This design was run with a modified .lib file in place of the original IHP SG13G2 PDK's. Gate delays, capacitances and power were changed (see the excerpt below), so these are not the results of the original IHP SG13G2. The PDK's .lef, .gds and wire RC files are unchanged.

**config.mk**
```make
export PLATFORM = ihp-sg13g2
export DESIGN_NAME = addsub_serial_flat
export DESIGN_NICKNAME = d
export VERILOG_FILES = /design/src/rtl/addsub_serial_if.sv /design/src/rtl/addsub_serial.sv /design/src/flat_wrapper.sv
export SDC_FILE = /design/constraint.sdc
export NUM_CORES = 1
export LEC_CHECK = 0
export BUFFER_PORTS_ARGS = -buffer_cell sg13g2_buf_2
export CAP_MARGIN = 25
export CORE_MARGIN = 20
export CORE_UTILIZATION = 49
export CTS_CLUSTER_SIZE = 5
export DETAILED_ROUTE_END_ITERATION = 10
export GPL_ROUTABILITY_DRIVEN = 0
export GPL_TIMING_DRIVEN = 0
export HOLD_SLACK_MARGIN = 0.12
export LIB_FILES = /design/modified/sg13g2_stdcell_typ_1p20V_25C.lib
export PLACE_DENSITY = 0.83
export SLEW_MARGIN = 20
export SYNTH_ARGS = -nofsm -noshare
export SYNTH_HDL_FRONTEND = slang
export SYNTH_SLANG_ARGS = --single-unit
```
**constraint.sdc**
```tcl
create_clock -name clk -period 1.3 [get_ports clk]
set_input_delay 0.13 -clock clk [delete_from_list [all_inputs] [get_ports clk]]
set_output_delay 0.13 -clock clk [all_outputs]
set_load 0.02 [all_outputs]
```
**src/rtl/addsub_serial_if.sv**
```systemverilog
// ---------------------------------------------------------------------------
// addsub_serial_if
//   Operand/result bundle for the digit-serial adder/subtractor.
//
//   Handshake: a transfer happens on a rising clk edge where valid and ready
//   are both high. A producer may raise valid at any time. The consumer's
//   ready may depend on its own state only. Data is sampled on the transfer
//   edge and may change freely afterwards.
//
//   Signals
//     in_valid  producer -> block  X, Y, sub are valid
//     in_ready  block -> producer  block can accept an operation
//     X, Y      producer -> block  operands (WIDTH bits)
//     sub       producer -> block  0: X+Y, 1: X-Y
//     out_valid block -> consumer  Z and flags are valid
//     out_ready consumer -> block  consumer takes the result
//     Z         block -> consumer  result modulo 2^WIDTH
//     cout      block -> consumer  carry out of MSB (subtract: 1 = no borrow)
//     ovf       block -> consumer  two's-complement overflow
//     zero      block -> consumer  Z == 0
//
//   Modports: master = operand producer / result consumer, slave = the block.
// ---------------------------------------------------------------------------
interface addsub_serial_if #(
    parameter int WIDTH = 8
);
    logic             in_valid;
    logic             in_ready;
    logic [WIDTH-1:0] X;
    logic [WIDTH-1:0] Y;
    logic             sub;
    logic             out_valid;
    logic             out_ready;
    logic [WIDTH-1:0] Z;
    logic             cout;
    logic             ovf;
    logic             zero;

    modport master (
        output in_valid, X, Y, sub, out_ready,
        input  in_ready, out_valid, Z, cout, ovf, zero
    );

    modport slave (
        input  in_valid, X, Y, sub, out_ready,
        output in_ready, out_valid, Z, cout, ovf, zero
    );
endinterface

```
**src/rtl/addsub_serial.sv**
```systemverilog
// ---------------------------------------------------------------------------
// addsub_serial
//   Multi-cycle adder/subtractor. Operands are consumed DIGIT bits per clock
//   through a single DIGIT-bit adder slice, so a result takes WIDTH/DIGIT
//   clocks. Subtraction is X + ~Y + 1 (carry-in seeded with 1).
//
//   Ports
//     clk      in   rising-edge clock
//     rst      in   synchronous, active-high reset
//     bus      slave modport of addsub_serial_if (operands, result, flags)
//     state_o  out  current FSM state (0 IDLE, 1 RUN, 2 DONE) for observation
//
//   Parameters
//     WIDTH  operand/result width (>= 2)
//     DIGIT  bits processed per clock; must divide WIDTH
// ---------------------------------------------------------------------------
module addsub_serial #(
    parameter int WIDTH = 8,
    parameter int DIGIT = 2
) (
    input  logic                 clk,
    input  logic                 rst,
    addsub_serial_if.slave       bus,
    output logic [1:0]           state_o
);
    localparam int NDIG = WIDTH / DIGIT;
    localparam int CW   = (NDIG > 1) ? $clog2(NDIG) : 1;

    if ((WIDTH % DIGIT) != 0 || WIDTH < 2) begin : g_param_err
        $error("addsub_serial: WIDTH must be >= 2 and a multiple of DIGIT");
    end

    typedef enum logic [1:0] {
        IDLE = 2'd0,
        RUN  = 2'd1,
        DONE = 2'd2
    } state_t;

    state_t            state_q;
    logic [WIDTH-1:0]  a_q;
    logic [WIDTH-1:0]  b_q;
    logic [WIDTH-1:0]  z_q;
    logic              carry_q;
    logic [CW-1:0]     cnt_q;
    logic              in_ready_q;
    logic              out_valid_q;
    logic              cout_q;
    logic              ovf_q;
    logic              zero_q;

    // One digit slice: low DIGIT bits of A and B plus the running carry.
    logic [DIGIT:0]       sum_d;
    logic [WIDTH+DIGIT-1:0] z_cat_d;
    logic [WIDTH-1:0]     z_shift_d;
    logic                 msb_cin_d;
    logic                 last_d;

    always_comb begin
        sum_d     = {1'b0, a_q[DIGIT-1:0]} + {1'b0, b_q[DIGIT-1:0]}
                  + {{DIGIT{1'b0}}, carry_q};
        // New digit enters at the MSB end; after NDIG steps the first digit
        // has reached bit 0. Concatenation keeps this legal when DIGIT==WIDTH.
        z_cat_d   = {sum_d[DIGIT-1:0], z_q};
        z_shift_d = z_cat_d[WIDTH+DIGIT-1:DIGIT];
        // Carry into the top bit of the slice: on the last digit this is the
        // carry into bit WIDTH-1, recovered from that bit's sum = a ^ b ^ cin.
        msb_cin_d = a_q[DIGIT-1] ^ b_q[DIGIT-1] ^ sum_d[DIGIT-1];
        last_d    = (cnt_q == CW'(NDIG - 1));
    end

    always_ff @(posedge clk) begin
        if (rst) begin
            state_q     <= IDLE;
            a_q         <= '0;
            b_q         <= '0;
            z_q         <= '0;
            carry_q     <= 1'b0;
            cnt_q       <= '0;
            in_ready_q  <= 1'b1;
            out_valid_q <= 1'b0;
            cout_q      <= 1'b0;
            ovf_q       <= 1'b0;
            zero_q      <= 1'b0;
        end else begin
            case (state_q)
                IDLE: begin
                    if (bus.in_valid) begin
                        a_q        <= bus.X;
                        b_q        <= bus.sub ? ~bus.Y : bus.Y;
                        carry_q    <= bus.sub;
                        cnt_q      <= '0;
                        in_ready_q <= 1'b0;
                        state_q    <= RUN;
                    end
                end
                RUN: begin
                    a_q     <= a_q >> DIGIT;
                    b_q     <= b_q >> DIGIT;
                    z_q     <= z_shift_d;
                    carry_q <= sum_d[DIGIT];
                    cnt_q   <= cnt_q + CW'(1);
                    if (last_d) begin
                        cout_q      <= sum_d[DIGIT];
                        ovf_q       <= msb_cin_d ^ sum_d[DIGIT];
                        zero_q      <= (z_shift_d == '0);
                        out_valid_q <= 1'b1;
                        state_q     <= DONE;
                    end
                end
                DONE: begin
                    if (bus.out_ready) begin
                        out_valid_q <= 1'b0;
                        in_ready_q  <= 1'b1;
                        state_q     <= IDLE;
                    end
                end
                default: begin
                    out_valid_q <= 1'b0;
                    in_ready_q  <= 1'b1;
                    state_q     <= IDLE;
                end
            endcase
        end
    end

    assign bus.in_ready  = in_ready_q;
    assign bus.out_valid = out_valid_q;
    assign bus.Z         = z_q;
    assign bus.cout      = cout_q;
    assign bus.ovf       = ovf_q;
    assign bus.zero      = zero_q;
    assign state_o       = state_q;
endmodule

```
**src/flat_wrapper.sv**
```systemverilog
// flat-port wrapper written by rule: the top's interface ports become plain ports
module addsub_serial_flat 
#(
    parameter int WIDTH = 8,
    parameter int DIGIT = 2
)
  (clk, rst, state_o, bus_in_valid, bus_X, bus_Y, bus_sub, bus_out_ready, bus_in_ready, bus_out_valid, bus_Z, bus_cout, bus_ovf, bus_zero);
  addsub_serial_if #(.WIDTH(WIDTH)) bus_i ();
  input  logic clk;
  input  logic rst;
  output logic [1:0] state_o;
  input wire logic [$bits(bus_i.in_valid)-1:0] bus_in_valid;
  input wire logic [$bits(bus_i.X)-1:0] bus_X;
  input wire logic [$bits(bus_i.Y)-1:0] bus_Y;
  input wire logic [$bits(bus_i.sub)-1:0] bus_sub;
  input wire logic [$bits(bus_i.out_ready)-1:0] bus_out_ready;
  output wire logic [$bits(bus_i.in_ready)-1:0] bus_in_ready;
  output wire logic [$bits(bus_i.out_valid)-1:0] bus_out_valid;
  output wire logic [$bits(bus_i.Z)-1:0] bus_Z;
  output wire logic [$bits(bus_i.cout)-1:0] bus_cout;
  output wire logic [$bits(bus_i.ovf)-1:0] bus_ovf;
  output wire logic [$bits(bus_i.zero)-1:0] bus_zero;
  assign bus_i.in_valid = bus_in_valid;
  assign bus_i.X = bus_X;
  assign bus_i.Y = bus_Y;
  assign bus_i.sub = bus_sub;
  assign bus_i.out_ready = bus_out_ready;
  assign bus_in_ready = bus_i.in_ready;
  assign bus_out_valid = bus_i.out_valid;
  assign bus_Z = bus_i.Z;
  assign bus_cout = bus_i.cout;
  assign bus_ovf = bus_i.ovf;
  assign bus_zero = bus_i.zero;
  addsub_serial #(.WIDTH(WIDTH), .DIGIT(DIGIT)) u_core (.clk(clk), .rst(rst), .bus(bus_i), .state_o(state_o));
endmodule
```
**ihp-sg13g2_excerpts/config.mk**
```make
# Some lines of ihp-sg13g2/config.mk
# A value set with ?= is a default, which the design's own settings replace.
export DONT_USE_CELLS += \
sg13g2_lgcp_1 \
sg13g2_sighold \
sg13g2_slgcp_1 \
sg13g2_dfrbp_2
export CORE_MARGIN ?= 17.5
export PLACE_DENSITY ?= 0.65
export MIN_ROUTING_LAYER    ?= Metal2
export MAX_ROUTING_LAYER    ?= Metal5
```
**ihp-sg13g2_excerpts/tech.lef**
```lef
# Some lines of ihp-sg13g2/lef/sg13g2_tech.lef
LAYER Metal1
  TYPE ROUTING ;
  DIRECTION HORIZONTAL ;
  PITCH 0.42 ;
  WIDTH 0.16 ;
END Metal1
LAYER Metal2
  TYPE ROUTING ;
  DIRECTION VERTICAL ;
  PITCH 0.48 ;
  WIDTH 0.20 ;
END Metal2
LAYER Metal3
  TYPE ROUTING ;
  DIRECTION HORIZONTAL ;
  PITCH 0.42 ;
  WIDTH 0.20 ;
END Metal3
LAYER Metal4
  TYPE ROUTING ;
  DIRECTION VERTICAL ;
  PITCH 0.48 ;
  WIDTH 0.20 ;
END Metal4
LAYER Metal5
  TYPE ROUTING ;
  DIRECTION HORIZONTAL ;
  PITCH 0.42 ;
  WIDTH 0.20 ;
END Metal5
# Some lines of ihp-sg13g2/lef/sg13g2_stdcell.lef
SITE CoreSite
  CLASS CORE ;
  SIZE 0.48 BY 3.78 ;
END CoreSite
```
**ihp-sg13g2_excerpts/setRC.tcl**
```tcl
# Some lines of ihp-sg13g2/setRC.tcl
# kohm/um and pF/um, for estimates until the routed wires are extracted.
set_layer_rc -layer Metal2 -resistance 2.53519E-03 -capacitance 1.69121E-04
set_layer_rc -layer Metal3 -resistance 1.54329E-03 -capacitance 1.82832E-04
set_layer_rc -layer Metal4 -resistance 6.31424E-04 -capacitance 1.66454E-04
set_layer_rc -layer Metal5 -resistance 6.84051E-04 -capacitance 8.57431E-05
set_wire_rc -signal -resistance 2.07259E-03 -capacitance 1.73072E-04
set_wire_rc -clock -resistance 2.48603E-03 -capacitance 1.44812E-04
```
**ihp-sg13g2_excerpts/modified/cells.lib**
```liberty
/* modified .lib (not the original values) */
/* Excerpt of the modified library that the flow read. Cells: for some kinds of gate, the type with
   the most total area after synthesis of the first run. Some cells of the worst setup path after
   synthesis of the first run are included. Some of that path's arcs have their delay table, with
   only the index points near the path's slews and loads. Of an arc's conditions, only those that
   set its delay on the path are kept. The other tables are samples, cut to their first index
   points. Everything else is left out. */
/* /design/modified/sg13g2_stdcell_typ_1p20V_25C.lib (modified) */
library (sg13g2_stdcell_typ_1p20V_25C) {
  delay_model : table_lookup;
  capacitive_load_unit (1,pf);
  leakage_power_unit : "1pW";
  time_unit : "1ns";
  voltage_unit : "1V";
  input_threshold_pct_fall : 50;
  input_threshold_pct_rise : 50;
  nom_voltage : 1.2;
  output_threshold_pct_fall : 50;
  output_threshold_pct_rise : 50;
  slew_lower_threshold_pct_fall : 20;
  slew_lower_threshold_pct_rise : 20;
  slew_upper_threshold_pct_fall : 80;
  slew_upper_threshold_pct_rise : 80;
  power_lut_template (POWER_7x7ds1) {
    variable_1 : input_transition_time;
    variable_2 : total_output_net_capacitance;
  }
  lu_table_template (TIMING_DELAY_7x7ds1) {
    variable_1 : input_net_transition;
    variable_2 : total_output_net_capacitance;
  }
  power_lut_template (passive_POWER_7x1ds1) {
    variable_1 : input_transition_time;
  }
  cell (sg13g2_a21oi_1) {
    area : 9.072;
    cell_leakage_power : 67.5414;
    pin (Y) {
      direction : "output";
      function : "!((A1*A2)+B1)";
      timing () {
        related_pin : "A1";
        timing_sense : negative_unate;
        timing_type : combinational;
        cell_rise (TIMING_DELAY_7x7ds1) {
          index_1 ("0.0186, 0.0966");
          index_2 ("0.001, 0.0234, 0.039");
          values ( \
            "0.0628597, 0.239462, 0.360106", \
            "0.0973481, 0.282957, 0.404169" \
          );
        }
      }
      internal_power () {
        related_pin : "B1";
        rise_power (POWER_7x7ds1) {
          index_1 ("0.0186, 0.0966");
          index_2 ("0.001, 0.0234");
          values ( \
            "0.00288826, 0.00346453", \
            "0.00281171, 0.00314401" \
          );
        }
      }
    }
    pin (A1) {
      direction : "input";
      capacitance : 0.00403865;
      rise_capacitance : 0.00400113;
      fall_capacitance : 0.00407617;
    }
    pin (A2) {
      direction : "input";
      capacitance : 0.00408632;
      rise_capacitance : 0.0041484;
      fall_capacitance : 0.00402423;
    }
    pin (B1) {
      direction : "input";
      capacitance : 0.00385691;
      rise_capacitance : 0.00395139;
      fall_capacitance : 0.00376244;
    }
  }
  cell (sg13g2_and3_1) {
    area : 12.7008;
    cell_leakage_power : 89.4638;
    pin (X) {
      direction : "output";
      function : "(A*B*C)";
      timing () {
        related_pin : "A";
        timing_sense : positive_unate;
        timing_type : combinational;
        cell_rise (TIMING_DELAY_7x7ds1) {
          index_1 ("0.0186, 0.0966");
          index_2 ("0.001, 0.0234");
          values ( \
            "0.133053, 0.244952", \
            "0.180116, 0.292771" \
          );
        }
      }
    }
    pin (A) {
      direction : "input";
      capacitance : 0.00271322;
      rise_capacitance : 0.0027056;
      fall_capacitance : 0.00272083;
    }
    pin (B) {
      direction : "input";
      capacitance : 0.00269042;
      rise_capacitance : 0.00273549;
      fall_capacitance : 0.00264535;
    }
    pin (C) {
      direction : "input";
      capacitance : 0.00269905;
      rise_capacitance : 0.00275697;
      fall_capacitance : 0.00264113;
    }
  }
  cell (sg13g2_buf_2) {
    area : 9.072;
    cell_leakage_power : 72.618;
    pin (X) {
      direction : "output";
      function : "A";
    }
    pin (A) {
      direction : "input";
      capacitance : 0.00350981;
      rise_capacitance : 0.00356842;
      fall_capacitance : 0.0034512;
    }
  }
  cell (sg13g2_buf_4) {
    area : 14.5152;
    pin (X) {
      direction : "output";
      function : "A";
      timing () {
        related_pin : "A";
        timing_sense : positive_unate;
        timing_type : combinational;
        cell_rise (TIMING_DELAY_7x7ds1) {
          index_1 ("0.0966, 0.174, 0.3294");
          index_2 ("0.001, 0.0936");
          values ( \
            "0.140703, 0.236693", \
            "0.177586, 0.276668", \
            "0.23252, 0.338309" \
          );
        }
      }
    }
    pin (A) {
      direction : "input";
      capacitance : 0.00496088;
      rise_capacitance : 0.00517133;
      fall_capacitance : 0.00475045;
    }
  }
  cell (sg13g2_dfrbpq_1) {
    area : 48.9888;
    cell_leakage_power : 245.048;
    pin (Q) {
      direction : "output";
      function : "IQ";
      timing () {
        related_pin : "CLK";
        timing_sense : non_unate;
        timing_type : rising_edge;
        cell_rise (TIMING_DELAY_7x7ds1) {
          index_1 ("0.0186, 0.0966");
          index_2 ("0.0234, 0.039, 0.0648");
          values ( \
            "0.279161, 0.333739, 0.424295", \
            "0.327225, 0.381949, 0.472054" \
          );
        }
      }
    }
    pin (CLK) {
      direction : "input";
      capacitance : 0.00368367;
      rise_capacitance : 0.00394924;
      fall_capacitance : 0.00337385;
      internal_power () {
        rise_power (passive_POWER_7x1ds1) {
          index_1 ("0.0186, 0.0966, 0.174");
          values ( \
            "0.0219831, 0.0212144, 0.0212669" \
          );
        }
      }
    }
    pin (D) {
      direction : "input";
      capacitance : 0.00188809;
      rise_capacitance : 0.00187467;
      fall_capacitance : 0.00190153;
    }
    pin (RESET_B) {
      direction : "input";
      capacitance : 0.00676526;
      rise_capacitance : 0.00677846;
      fall_capacitance : 0.00675425;
    }
    ff (IQ,IQN) {
      clear : "RESET_B'";
      clocked_on : "CLK";
      next_state : "D";
    }
  }
  cell (sg13g2_inv_1) {
    area : 5.4432;
    cell_leakage_power : 33.3917;
    pin (Y) {
      direction : "output";
      function : "!(A)";
      timing () {
        related_pin : "A";
        timing_sense : negative_unate;
        timing_type : combinational;
        cell_rise (TIMING_DELAY_7x7ds1) {
          index_1 ("0.0186, 0.0966");
          index_2 ("0.001, 0.0234");
          values ( \
            "0.0318753, 0.13159", \
            "0.0617418, 0.197437" \
          );
        }
      }
    }
    pin (A) {
      direction : "input";
      capacitance : 0.00424383;
      rise_capacitance : 0.00432042;
      fall_capacitance : 0.00416725;
    }
  }
  cell (sg13g2_mux2_1) {
    area : 18.144;
    cell_leakage_power : 172.437;
    pin (X) {
      direction : "output";
      function : "(!S*A0)+(S*A1)";
      timing () {
        related_pin : "A0";
        timing_sense : positive_unate;
        timing_type : combinational;
        cell_rise (TIMING_DELAY_7x7ds1) {
          index_1 ("0.0186, 0.0966");
          index_2 ("0.001, 0.0234");
          values ( \
            "0.132974, 0.251837", \
            "0.192748, 0.312171" \
          );
        }
      }
    }
    pin (A0) {
      direction : "input";
      capacitance : 0.00330885;
      rise_capacitance : 0.00335938;
      fall_capacitance : 0.00325832;
    }
    pin (A1) {
      direction : "input";
      capacitance : 0.00343269;
      rise_capacitance : 0.00348301;
      fall_capacitance : 0.00338236;
    }
    pin (S) {
      direction : "input";
      capacitance : 0.00600987;
      rise_capacitance : 0.00606494;
      fall_capacitance : 0.0059548;
    }
  }
  cell (sg13g2_nand2_1) {
    area : 7.2576;
    cell_leakage_power : 45.4975;
    pin (Y) {
      direction : "output";
      function : "!(A*B)";
    }
    pin (A) {
      direction : "input";
      capacitance : 0.00337654;
      rise_capacitance : 0.00342534;
      fall_capacitance : 0.00332774;
    }
    pin (B) {
      direction : "input";
      capacitance : 0.0034844;
      rise_capacitance : 0.00362236;
      fall_capacitance : 0.00334643;
    }
  }
  cell (sg13g2_nand4_1) {
    area : 10.8864;
    pin (Y) {
      direction : "output";
      function : "!(A*B*C*D)";
      timing () {
        related_pin : "B";
        timing_sense : negative_unate;
        timing_type : combinational;
        cell_fall (TIMING_DELAY_7x7ds1) {
          index_1 ("0.174, 0.3294");
          index_2 ("0.001, 0.0234");
          values ( \
            "0.203343, 0.548407", \
            "0.250216, 0.645617" \
          );
        }
      }
    }
    pin (A) {
      direction : "input";
      capacitance : 0.00335911;
      rise_capacitance : 0.00339589;
      fall_capacitance : 0.00332231;
    }
    pin (B) {
      direction : "input";
      capacitance : 0.0035221;
      rise_capacitance : 0.00363517;
      fall_capacitance : 0.00340902;
    }
    pin (C) {
      direction : "input";
      capacitance : 0.00354401;
      rise_capacitance : 0.00367195;
      fall_capacitance : 0.00341607;
    }
    pin (D) {
      direction : "input";
      capacitance : 0.00350923;
      rise_capacitance : 0.00365189;
      fall_capacitance : 0.00336658;
    }
  }
  cell (sg13g2_nor2_1) {
    area : 7.2576;
    cell_leakage_power : 50.5833;
    pin (Y) {
      direction : "output";
      function : "!(A+B)";
      internal_power () {
        related_pin : "B";
        rise_power (POWER_7x7ds1) {
          index_1 ("0.0186, 0.0966");
          index_2 ("0.001, 0.0234, 0.039");
          values ( \
            "0.00257644, 0.00305833, 0.00306122", \
            "0.00248022, 0.00276618, 0.00280715" \
          );
        }
      }
    }
    pin (A) {
      direction : "input";
      capacitance : 0.00301027;
      rise_capacitance : 0.00298206;
      fall_capacitance : 0.00303849;
    }
    pin (B) {
      direction : "input";
      capacitance : 0.00288987;
      rise_capacitance : 0.00296284;
      fall_capacitance : 0.00281689;
    }
  }
  cell (sg13g2_nor2_2) {
    area : 10.8864;
    pin (Y) {
      direction : "output";
      function : "!(A+B)";
      timing () {
        related_pin : "B";
        timing_sense : negative_unate;
        timing_type : combinational;
        cell_rise (TIMING_DELAY_7x7ds1) {
          index_1 ("0.0186, 0.0966, 0.174");
          index_2 ("0.0234, 0.039, 0.0648");
          values ( \
            "0.154935, 0.226161, 0.342827", \
            "0.207858, 0.280683, 0.398167", \
            "0.252116, 0.331383, 0.452102" \
          );
        }
      }
    }
    pin (A) {
      direction : "input";
      capacitance : 0.00574529;
      rise_capacitance : 0.00570002;
      fall_capacitance : 0.00579055;
    }
    pin (B) {
      direction : "input";
      capacitance : 0.00554828;
      rise_capacitance : 0.00569361;
      fall_capacitance : 0.00540293;
    }
  }
  cell (sg13g2_o21ai_1) {
    area : 9.072;
    cell_leakage_power : 89.9144;
    pin (Y) {
      direction : "output";
      function : "!((A1+A2)*B1)";
      timing () {
        related_pin : "B1";
        timing_sense : negative_unate;
        timing_type : combinational;
        when : "(!A1 * A2)";
        cell_rise (TIMING_DELAY_7x7ds1) {
          index_1 ("0.0186, 0.0966, 0.174");
          index_2 ("0.001, 0.0234, 0.039");
          values ( \
            "0.0366958, 0.145408, 0.218611", \
            "0.0699888, 0.206158, 0.280953", \
            "0.0875172, 0.25683, 0.337751" \
          );
        }
      }
    }
    pin (A1) {
      direction : "input";
      capacitance : 0.00357384;
      rise_capacitance : 0.00367203;
      fall_capacitance : 0.00347566;
    }
    pin (A2) {
      direction : "input";
      capacitance : 0.00354104;
      rise_capacitance : 0.00373919;
      fall_capacitance : 0.00334288;
    }
    pin (B1) {
      direction : "input";
      capacitance : 0.00340221;
      rise_capacitance : 0.0034976;
      fall_capacitance : 0.00330682;
    }
  }
  cell (sg13g2_or2_1) {
    area : 9.072;
    cell_leakage_power : 93.0649;
    pin (X) {
      direction : "output";
      function : "(A+B)";
      timing () {
        related_pin : "A";
        timing_sense : positive_unate;
        timing_type : combinational;
        cell_rise (TIMING_DELAY_7x7ds1) {
          index_1 ("0.0186, 0.0966");
          index_2 ("0.001, 0.0234");
          values ( \
            "0.054112, 0.117447", \
            "0.0897892, 0.153627" \
          );
        }
      }
    }
    pin (A) {
      direction : "input";
      capacitance : 0.00281437;
      rise_capacitance : 0.0028036;
      fall_capacitance : 0.00282514;
    }
    pin (B) {
      direction : "input";
      capacitance : 0.00261872;
      rise_capacitance : 0.00267781;
      fall_capacitance : 0.00255961;
    }
  }
  cell (sg13g2_tiehi) {
    area : 7.2576;
    cell_leakage_power : 26.1297;
    pin (L_HI) {
      direction : "output";
      function : "1";
    }
  }
  cell (sg13g2_xor2_1) {
    area : 14.5152;
    cell_leakage_power : 123.827;
    pin (X) {
      direction : "output";
      function : "(A^B)";
      timing () {
        related_pin : "A";
        timing_sense : non_unate;
        timing_type : combinational;
        cell_rise (TIMING_DELAY_7x7ds1) {
          index_1 ("0.0186, 0.0966");
          index_2 ("0.001, 0.0234");
          values ( \
            "0.103358, 0.335574", \
            "0.153718, 0.39383" \
          );
        }
      }
    }
    pin (A) {
      direction : "input";
      capacitance : 0.00568782;
      rise_capacitance : 0.00575551;
      fall_capacitance : 0.00562011;
    }
    pin (B) {
      direction : "input";
      capacitance : 0.00508425;
      rise_capacitance : 0.0051646;
      fall_capacitance : 0.00500391;
    }
  }
}
```
(results with the modified .lib)
; Cells and area after synthesis of the first run, for the excerpt's cell types
[synth_cell_usage]
columns = cell_type, count, area_um2
row1 = dfrbpq_1, 34, 1665.6
row2 = nor2_1, 26, 188.7
row3 = a21oi_1, 20, 181.4
row4 = nand2_1, 25, 181.4
row5 = mux2_1, 8, 145.2
row6 = xor2_1, 8, 116.1
row7 = or2_1, 10, 90.7
row8 = buf_2, 6, 54.4
row9 = o21ai_1, 6, 54.4
row10 = buf_4, 2, 29.0
row11 = inv_1, 4, 21.8
row12 = nand4_1, 2, 21.8
row13 = nor2_2, 2, 21.8
row14 = and3_1, 1, 12.7
row15 = tiehi, 1, 7.3
row16 = other types (14), 39, 407.8
row17 = all cells, 194, 3200.2

; Cell delays on the worst setup path before layout of the first run
; No wires, ideal clock.
[synth_launch]
path_kind = reg-to-reg
launch_clock_arrival_ns = 0.0000
[synth_path_arcs]
columns = cell_type, pins, edge_in_out, input_slew_ns, load_cap_pF, cell_delay_ns
row1 = dfrbpq_1, CLK->Q, rise->rise, 0.0000, 0.0378, 0.3179
row2 = buf_4, A->X, rise->rise, 0.2024, 0.0382, 0.2279
row3 = nor2_1, A->Y, rise->fall, 0.0765, 0.0054, 0.0901
row4 = nor2_2, B->Y, fall->rise, 0.0602, 0.0251, 0.1909
row5 = nand4_1, B->Y, rise->fall, 0.2006, 0.0033, 0.2478
row6 = o21ai_1, B1->Y, fall->rise, 0.1699, 0.0019, 0.0931
[synth_path_end]
arrival_ns = 1.1678
t_required_ns = 1.1246
path_slack_ns = -0.0431

(results with the modified .lib)
==> results of run 1 <==
## through the flow
step	power, µW	cells
2_1_floorplan	3230	227
3_3_place_gp	3310	261
3_5_place_dp	3330	272
4_1_cts	4240	297
5_1_grt	4420	308
6_report	4330	308
## worst paths after layout
| path | startpoint | to | slack, ns |
|---|---|---|---|
| min | bus_Y[6] | u_core.b_q[6] | 0.19 |
| max reg2reg | u_core.a_q[0] | u_core.carry_q | -0.21 |
| min reg2reg | u_core.bus.Z[0] | u_core.bus.Z[0] | 0.45 |
| max | u_core.a_q[0] | u_core.carry_q | -0.21 |
## worst max-delay path, cell delays in order (launching register included)
cell,delay (ns)
dfrbpq_2,0.28
o21ai_1,0.28
buf_1,0.19
nand4_1,0.24
nand4_1,0.23
o21ai_1,0.13
## per-layer routing
layer | part of all wire | wire length, µm | global-route usage | vias up
Metal4 | 0.082 | 605 | 0 | 0
Metal1 | - | - | - | 872
Metal2 | 0.54 | 3980 | 0.183 | 741
Metal5 | 0 | 0 | 0 | -
Metal3 | 0.38 | 2800 | 0.0896 | 79
## Yosys cell counts
cell / count
a22oi_1: 11
dfrbpq_1: 34
nand2b_1: 1
nand3b_1: 1
nor4_1: 1
buf_4: 2
nor2_1: 26
and3_1: 1
buf_1: 5
nor3_1: 6
a221oi_1: 1
or4_1: 1
nand3_1: 3
or2_1: 10
nor2_2: 2
nand2_1: 25
buf_2: 6
inv_1: 4
xor2_1: 8
xnor2_1: 4
nand4_1: 2
and2_1: 1
tiehi: 1
a21o_1: 1
a21oi_1: 20
mux2_1: 8
nand2_2: 1
nor2b_1: 2
o21ai_1: 6
## final cells by class
class                   instances  area (µm²)  share of cell area
plain buffers                  12         196              0.0420
multi-input cells             142        1550               0.333
flip-flops and latches         34        1670               0.358
clock inverters                 4        21.8             0.00466
repair buffers                 67         800               0.171
tie cells                      34         247              0.0529
inverters                       4        27.2             0.00583
clock buffers                  11         149              0.0319
## sequential cells by signal, summed over array words and instances (netlist names)
name                  cells
u_core.state_o            2
u_core.cnt_q              2
u_core.bus.zero           1
u_core.carry_q            1
u_core.bus.cout           1
u_core.bus.in_ready       1
u_core.b_q                8
u_core.a_q                8
u_core.bus.ovf            1
u_core.bus.out_valid      1
u_core.bus.Z              8
## power by group
group	total, µW	internal (µW)	switching (µW)
Clock	842	519	324
Sequential	2970	2940	36.3
Combinational	518	323	195
## logic make-up after synthesis
kind of cell / count (synthesis)
compound gates: 39
xor+xnor: 12
buf+inv: 17
flops: 34
mux: 8
other cells: 1
simple gates: 83
## repair_timing
item / in CTS / in global routing
gates resized for setup: 45 / 31
setup buffers: 8 / 11
endpoints found under the setup margin: 32 / 26
endpoints found under the hold margin: 3 / 0
gates cloned: 0 / 0
pin swaps: 17 / 19
hold buffers: 3 / 0
==> out/qor.csv, run 1 <==
metric,value,unit
outcome,"complete, but fails checks",
failing checks,negative setup slack,
Startpoint Class,flop,
Ports,36,
first-pass GRT wire length,10100,µm
Critical Path AT,1.67,ns
xor and xnor area share after synthesis,0.0544,
Critical Path Fanout Max,4,
post-synthesis cell area,0.00320,mm²
final setup violation count,24,
Worst setup EP type,flop,
Post-Place Setup Slack,-0.493,ns
post-synthesis mux area share,0.0454,
I/O Buffers,34,
Clock Sinks,34,
slew margin rel.,0.874,
"Seq/Total Area, Yosys",0.520,
compound-cell area share of the yosys netlist,0.120,
crit path kind,flop to flop,
Starting Density,0.525,
Final Hold Fails,0,
die height,121,µm
antenna-violating nets left,0,
share of cells above drive strength 1,0.370,
Hold Slack,0.192,ns
CTS root buf,buf_4,
final setup TNS,-1.61,ns
Initial DRT Pass Iterations,4,
num rows,20,
fin crit share,1.16,
Setup WS post-layout,-0.214,ns
Die Footprint,0.0146,mm²
Synth top area share,0.520,
Residual DRC,0,
core area,0.00610,mm²
PwrDens,928,mW/mm²
Hold WC Path Type,input port to flop,
"most common cell after layout, fill and taps aside",buf_2,
H-Tree Depth,3,
hold path cells,4,
GRT Util Overall,0.0652,
fin. max-slew vios,0,
n_taps,0,
peak supply drop,0.00626,V
post-route cell area,0.00467,mm²
placed cell area,0.00384,mm²
Synth cell types,29,
Final Critical Period,1.51,ns
Filler cells,231,
Avg Inst Size Synth,16.5,µm²
Worst-Skew Late Latency,0.32,ns
RSZ-0062 raised after global routing,yes,
fin util,0.766,
main combinational cell family by area after synthesis,simple AND/OR/NAND/NOR gates,
area grow syn2layout,45.9,%
pins over their fanout limit,0,
Final #Nets,325,
"area leader, netlist",dfrbpq_1,
wire per inst,24.0,µm
drt initial violations,120,
pin count of the biggest net entering global routing,9,
clk slew on worst S/H paths,0.06,ns
Worst Tran Pin Value,0.316,ns
Worst Reg-to-Reg Cells,5,
worst-case clock buffer depth,2,
grt ovf,0,
Synth area leaders,"dfrbpq_1 (52%), nor2_1 (5.9%), a21oi_1 (5.7%)",
vias in the first global route,1611,
# Max-Cap Violations,0,
Synthesis Warnings,1,
number of antenna violations at the first check in global routing,0,
final WL,7380,µm
vias,1692,
Fmax,660,MHz
Static Leak,0.0618,µW
Synth Instances,194,
CTS Buf Count,9,
WP data required,1.45,ns
Simple-Gate Fraction of Synth Area,0.214,
HPWL after DPL,4560,µm
ant diodes,0,
"flops & latches, synth",34,
CTS tree,built,
most frequent cells in the layout,"buf_2 (44), tiehi (34), dfrbpq_1 (30)",
Clock Skew,0.00955,ns
vias per inst,5.49,
Die X,121,µm
No activity file was read; power rests on OpenSTA's default activity.
==> run 2: changes to the inputs <==
--- a/config.mk
+++ b/config.mk
@@ -16,6 +16,7 @@
 export HOLD_SLACK_MARGIN = 0.12
 export LIB_FILES = /design/modified/sg13g2_stdcell_typ_1p20V_25C.lib
 export PLACE_DENSITY = 0.83
+export RECOVER_POWER = 25
 export SLEW_MARGIN = 20
 export SYNTH_ARGS = -nofsm -noshare
 export SYNTH_HDL_FRONTEND = slang
(results with the modified .lib)
==> run 2 against run 1 <==
Net effect: the run still ends with negative setup slack unresolved; sequential share of layout area grew 0.070 points; power is essentially flat; combinational power about the same; first-iteration DRC count decreased by 1.7%; fmax decreased by 1.7%; clock power hardly changed; wire length rose by 0.46%; sequential power about the same; cell area down 0.19%; critical path depth did not move; die area unchanged; utilization decreased by 0.15 points; largest power group unchanged; highest routed layer is now Metal5.
==> out/qor.csv, run 2 (synthesis gave the netlist of run 1 again) <==
metric,value,unit
outcome,"complete, but fails checks",
failing checks,negative setup slack,
CTS root buf,buf_4,
Critical Path Fanout Max,4,
peak supply drop,0.00626,V
fin. max-slew vios,0,
HPWL after DPL,4560,µm
drt initial violations,118,
wire length on Metal4,364,µm
final WL,7420,µm
"most common cell after layout, fill and taps aside",buf_2,
Starting Density,0.525,
post-route cell area,0.00466,mm²
slew margin rel.,0.874,
ant diodes,0,
Initial DRT Pass Iterations,4,
RSZ-0062 raised after global routing,yes,
Final Hold Fails,0,
Die X,121,µm
die height,121,µm
share of cells above drive strength 1,0.354,
Worst Tran Pin Value,0.316,ns
crit path kind,flop to flop,
I/O Buffers,34,
fin util,0.764,
Die Footprint,0.0146,mm²
CTS tree,built,
Static Leak,0.0617,µW
# Max-Cap Violations,0,
Critical Path AT,1.69,ns
final setup violation count,24,
most frequent cells in the layout,"buf_2 (39), tiehi (34), dfrbpq_1 (30)",
first-pass GRT wire length,10100,µm
pin count of the biggest net entering global routing,9,
Worst setup EP type,flop,
area grow syn2layout,45.6,%
Startpoint Class,flop,
num rows,20,
Setup WS post-layout,-0.240,ns
Final #Nets,325,
Fmax,649,MHz
Clock Sinks,34,
antenna-violating nets left,0,
Clock Skew,0.00892,ns
fin crit share,1.18,
n_taps,0,
PwrDens,930,mW/mm²
clk slew on worst S/H paths,0.06,ns
wire per inst,24.1,µm
total power,4330,µW
Worst-Skew Late Latency,0.32,ns
vias,1700,
CTS Buf Count,9,
Ports,36,
placed cell area,0.00384,mm²
top layer in use,Metal5,
Residual DRC,0,
Hold WC Path Type,input port to flop,
number of antenna violations at the first check in global routing,0,
WP data required,1.45,ns
core area,0.00610,mm²
Metal3 WL,2830,µm
worst-case clock buffer depth,2,
vias per inst,5.52,
grt ovf,0,
pins over their fanout limit,0,
Final Critical Period,1.54,ns
H-Tree Depth,3,
GRT Util Overall,0.0652,
WL Metal2,4210,µm
vias in the first global route,1611,
[run 2: through the flow]
step / cells / setup WS [ns] / hold slack, ns / setup TNS [ns]
floorplan: 227 / 0.0264 / 0.302 / 0
global placement: 261 / -0.0860 / 0.392 / -0.359
detailed placement: 272 / -0.493 / 0.416 / -8.62
CTS: 297 / -0.0653 / 0.173 / -0.446
global route: 308 / -0.260 / 0.189 / -3.29
finish: 308 / -0.240 / 0.193 / -1.79
[run 2: cell type report]
type,instances,area (µm²)
Tie cell,34,247
Fill cell,236,1440
Sequential cell,34,1670
Inverter,4,27.2
Clock buffer,11,149
Clock inverter,4,21.8
Buffer,12,196
Timing Repair Buffer,67,791
Multi-Input combinational cell,142,1550
[run 2: critical path, stage by stage, from the launching register on]
cell and delay, ns:
dfrbpq_2 0.29, o21ai_1 0.28, buf_1 0.20, nand4_1 0.25, nand4_1 0.23, o21ai_1 0.14
[run 2: report_power, final]
part / internal (µW) / switching, µW
combinational: 323 / 197
sequential: 2940 / 36.5
clock: 519 / 321
[run 2: layer usage]
layer	vias to the layer above	track usage
Metal5	-	0
Metal4	2	0
Metal3	61	0.0896
Metal2	764	0.183
Metal1	873	-
[run 2: final timing paths]
| kind | start | endpoint | slack (ns) | cells after the start |
|---|---|---|---|---|
| max | u_core.a_q[0] | u_core.carry_q | -0.24 | 5 |
| min | bus_Y[6] | u_core.b_q[6] | 0.19 | 4 |
| max reg2reg | u_core.a_q[0] | u_core.carry_q | -0.24 | 5 |
| min reg2reg | u_core.bus.Z[1] | u_core.bus.Z[1] | 0.45 | 2 |
[run 2: what timing repair did]
action                     in CTS  in global routing
gates cloned                    0                  0
hold endpoints to repair        3                  0
pin swaps                      17                 19
resized for setup              45                 31
hold buffers                    3                  0
setup buffers                   8                 11
setup endpoints to repair      32                 26
==> run 3: changes to the inputs <==
--- a/config.mk
+++ b/config.mk
@@ -7,7 +7,6 @@
 export LEC_CHECK = 0
 export BUFFER_PORTS_ARGS = -buffer_cell sg13g2_buf_2
 export CAP_MARGIN = 25
-export CORE_MARGIN = 20
 export CORE_UTILIZATION = 49
 export CTS_CLUSTER_SIZE = 5
 export DETAILED_ROUTE_END_ITERATION = 10
==> constraint.sdc (replaced) <==
create_clock -name clk -period 1.3 [get_ports clk]
set_input_delay 0.065 -clock clk [delete_from_list [all_inputs] [get_ports clk]]
set_output_delay 0.065 -clock clk [all_outputs]
set_load 0.02 [all_outputs]
(results with the modified .lib)
==> run 3 against run 2 <==
Net effect: worst hold slack worse by 0.019 ns; register-to-register slack better by 0.18 ns; the run still ends with negative setup slack unresolved; utilization down 5.1 points; clock power down 4.8%.
==> out/qor.csv, run 3 (synthesis gave the netlist of run 1 again) <==
metric,value,unit
outcome,"complete, but fails checks",
failing checks,negative setup slack,
Critical Path AT,1.50,ns
Setup WS post-layout,-0.0639,ns
Critical Path Fanout Max,8,
Worst Tran Pin Value,0.291,ns
fin crit share,1.05,
Startpoint Class,flop,
Ports,36,
pin count of the biggest net entering global routing,9,
r2r startpoint,u_core.state_o[1],
WL Metal2,3620,µm
vias in the first global route,1677,
Die X,116,µm
worst-case clock buffer depth,2,
worst r2r dst,u_core.a_q[4],
peak supply drop,0.00792,V
RSZ-0062 raised after global routing,yes,
Initial DRT Pass Iterations,4,
vias,1588,
max incr delay on CP,0.28,ns
most frequent cells in the layout,"buf_2 (35), tiehi (34), dfrbpq_1 (30)",
HPWL after DPL,4580,µm
Final Critical Period,1.36,ns
grt ovf,0,
ant diodes,0,
wire length on Metal4,329,µm
die height,116,µm
Clock Skew,0.00724,ns
"most common cell after layout, fill and taps aside",buf_2,
register area,0.00167,mm²
final setup violation count,14,
wire per inst,21.4,µm
H-Tree Depth,3,
Filler cells,285,
Hold WC Path Type,input port to flop,
WP data required,1.44,ns
CTS Buf Count,9,
GRT Util Overall,0.0692,
area grow syn2layout,41.8,%
total power,4260,µW
Worst setup EP type,flop,
worst hold endpoint,u_core.b_q[7],
clk slew on worst S/H paths,0.06,ns
final setup TNS,-0.504,ns
CTS tree,built,
crit path kind,flop to flop,
slew margin rel.,0.884,
Clock Sinks,34,
"setup slack, reg-to-reg",-0.06,ns
Post-Place Setup Slack,-0.517,ns
antenna-violating nets left,0,
I/O Buffers,34,
first-pass GRT wire length,10500,µm
Residual DRC,0,
Metal3 WL,2490,µm
CP top delay family,simple AND/OR/NAND/NOR gates,
number of antenna violations at the first check in global routing,0,
Static Leak,0.0698,µW
vias per inst,5.29,
n_taps,0,
fin. max-slew vios,0,
core area,0.00636,mm²
drt initial violations,151,
Hold Path Origin,bus_Y[7],
Buffers & Inverters on Critical Path,2,
Starting Density,0.503,
Multi-input gate area,0.00154,mm²
CTS root buf,buf_4,
PwrDens,938,mW/mm²
critical path cell sequence,nand2b_1 > buf_4 > buf_16 > mux2_1 > nor2_2 > nor3_2,
Worst Reg-to-Reg Cells,6,
Worst-Skew Late Latency,0.31,ns
num rows,21,
Final #Nets,317,
Die Footprint,0.0134,mm²
share of cells above drive strength 1,0.347,
Worst path slowest cell,dfrbpq_2,
# Max-Cap Violations,0,
Fmax,733,MHz
hold path cells,4,
Final Hold Fails,0,
final WL,6430,µm
pins over their fanout limit,0,
## run 3: changes by cell type in the layout (fill, tap and decap cells not counted), moves of 2 or more
cell,before,now
buf_16,5,3
nor2_2,16,12
buf_1,25,18
nor3_2,5,3
buf_2,39,35
nand2_2,13,17
nor3_1,1,3
nor2_1,12,16
buf_4,11,13
nand2_1,13,9
## run 3: layout make-up
cell class                 count  share of cell area
sequential                    34               0.369
clock buffer                  10              0.0308
tie                           34              0.0544
multi-input combinational    142               0.340
timing repair buffer          59               0.157
clock inverter                 5             0.00600
buffer                        12              0.0384
inverter                       4             0.00520
## run 3: metal layers
metal / track usage / up-vias / share of wire
Metal4: 0 / 0 / 0.051
Metal5: 0 / - / 0
Metal3: 0.0916 / 57 / 0.39
Metal2: 0.200 / 673 / 0.56
Metal1: - / 858 / -
## run 3: how the worst max path moves through the flow
| stage | slack (ns) | end | depth (start not counted) | from |
|---|---|---|---|---|
| 3_5_place_dp | -0.52 | u_core.bus.Z[2] | 7 | u_core.state_o[1] |
| 5_1_grt | -0.21 | u_core.bus.zero | 4 | u_core.a_q[0] |
| 6_report | -0.06 | u_core.a_q[4] | 6 | u_core.state_o[1] |
| 2_1_floorplan | 0.03 | u_core.carry_q | 5 | u_core.state_o[0] |
| 3_3_place_gp | -0.09 | u_core.carry_q | 4 | u_core.state_o[1] |
| 4_1_cts | -0.07 | u_core.a_q[0] | 6 | u_core.state_o[1] |
## run 3: worst reg2reg max path: stages, from the launching register on
cell and delay, ns:
dfrbpq_2 0.28, nand2b_1 0.16, buf_4 0.17, buf_16 0.12, mux2_1 0.29, nor2_2 0.10
nor3_2 0.08
## run 3: timing repair
action	4_1_cts	5_1_grt
setup buffers	8	2
endpoints found under the setup margin	32	32
gates resized for setup	42	29
hold endpoints to repair	6	0
pin swaps	11	15
hold buffers	4	0
## run 3: metrics by stage
stage               utilization  instances  cell area [µm²]  hold slack (ns)
global placement          0.591        261             3760            0.325
global route              0.713        300             4540            0.184
CTS                       0.690        299             4390            0.142
detailed placement        0.604        272             3840            0.340
finish                    0.713        300             4540            0.173
floorplan                     -        227             3450            0.237
## run 3: report_power, final
part	internal (µW)	total (µW)	switching [µW]
Clock	495	800	305
Sequential	2940	2970	36.5
Combinational	305	486	181
Total	3740	4260	522
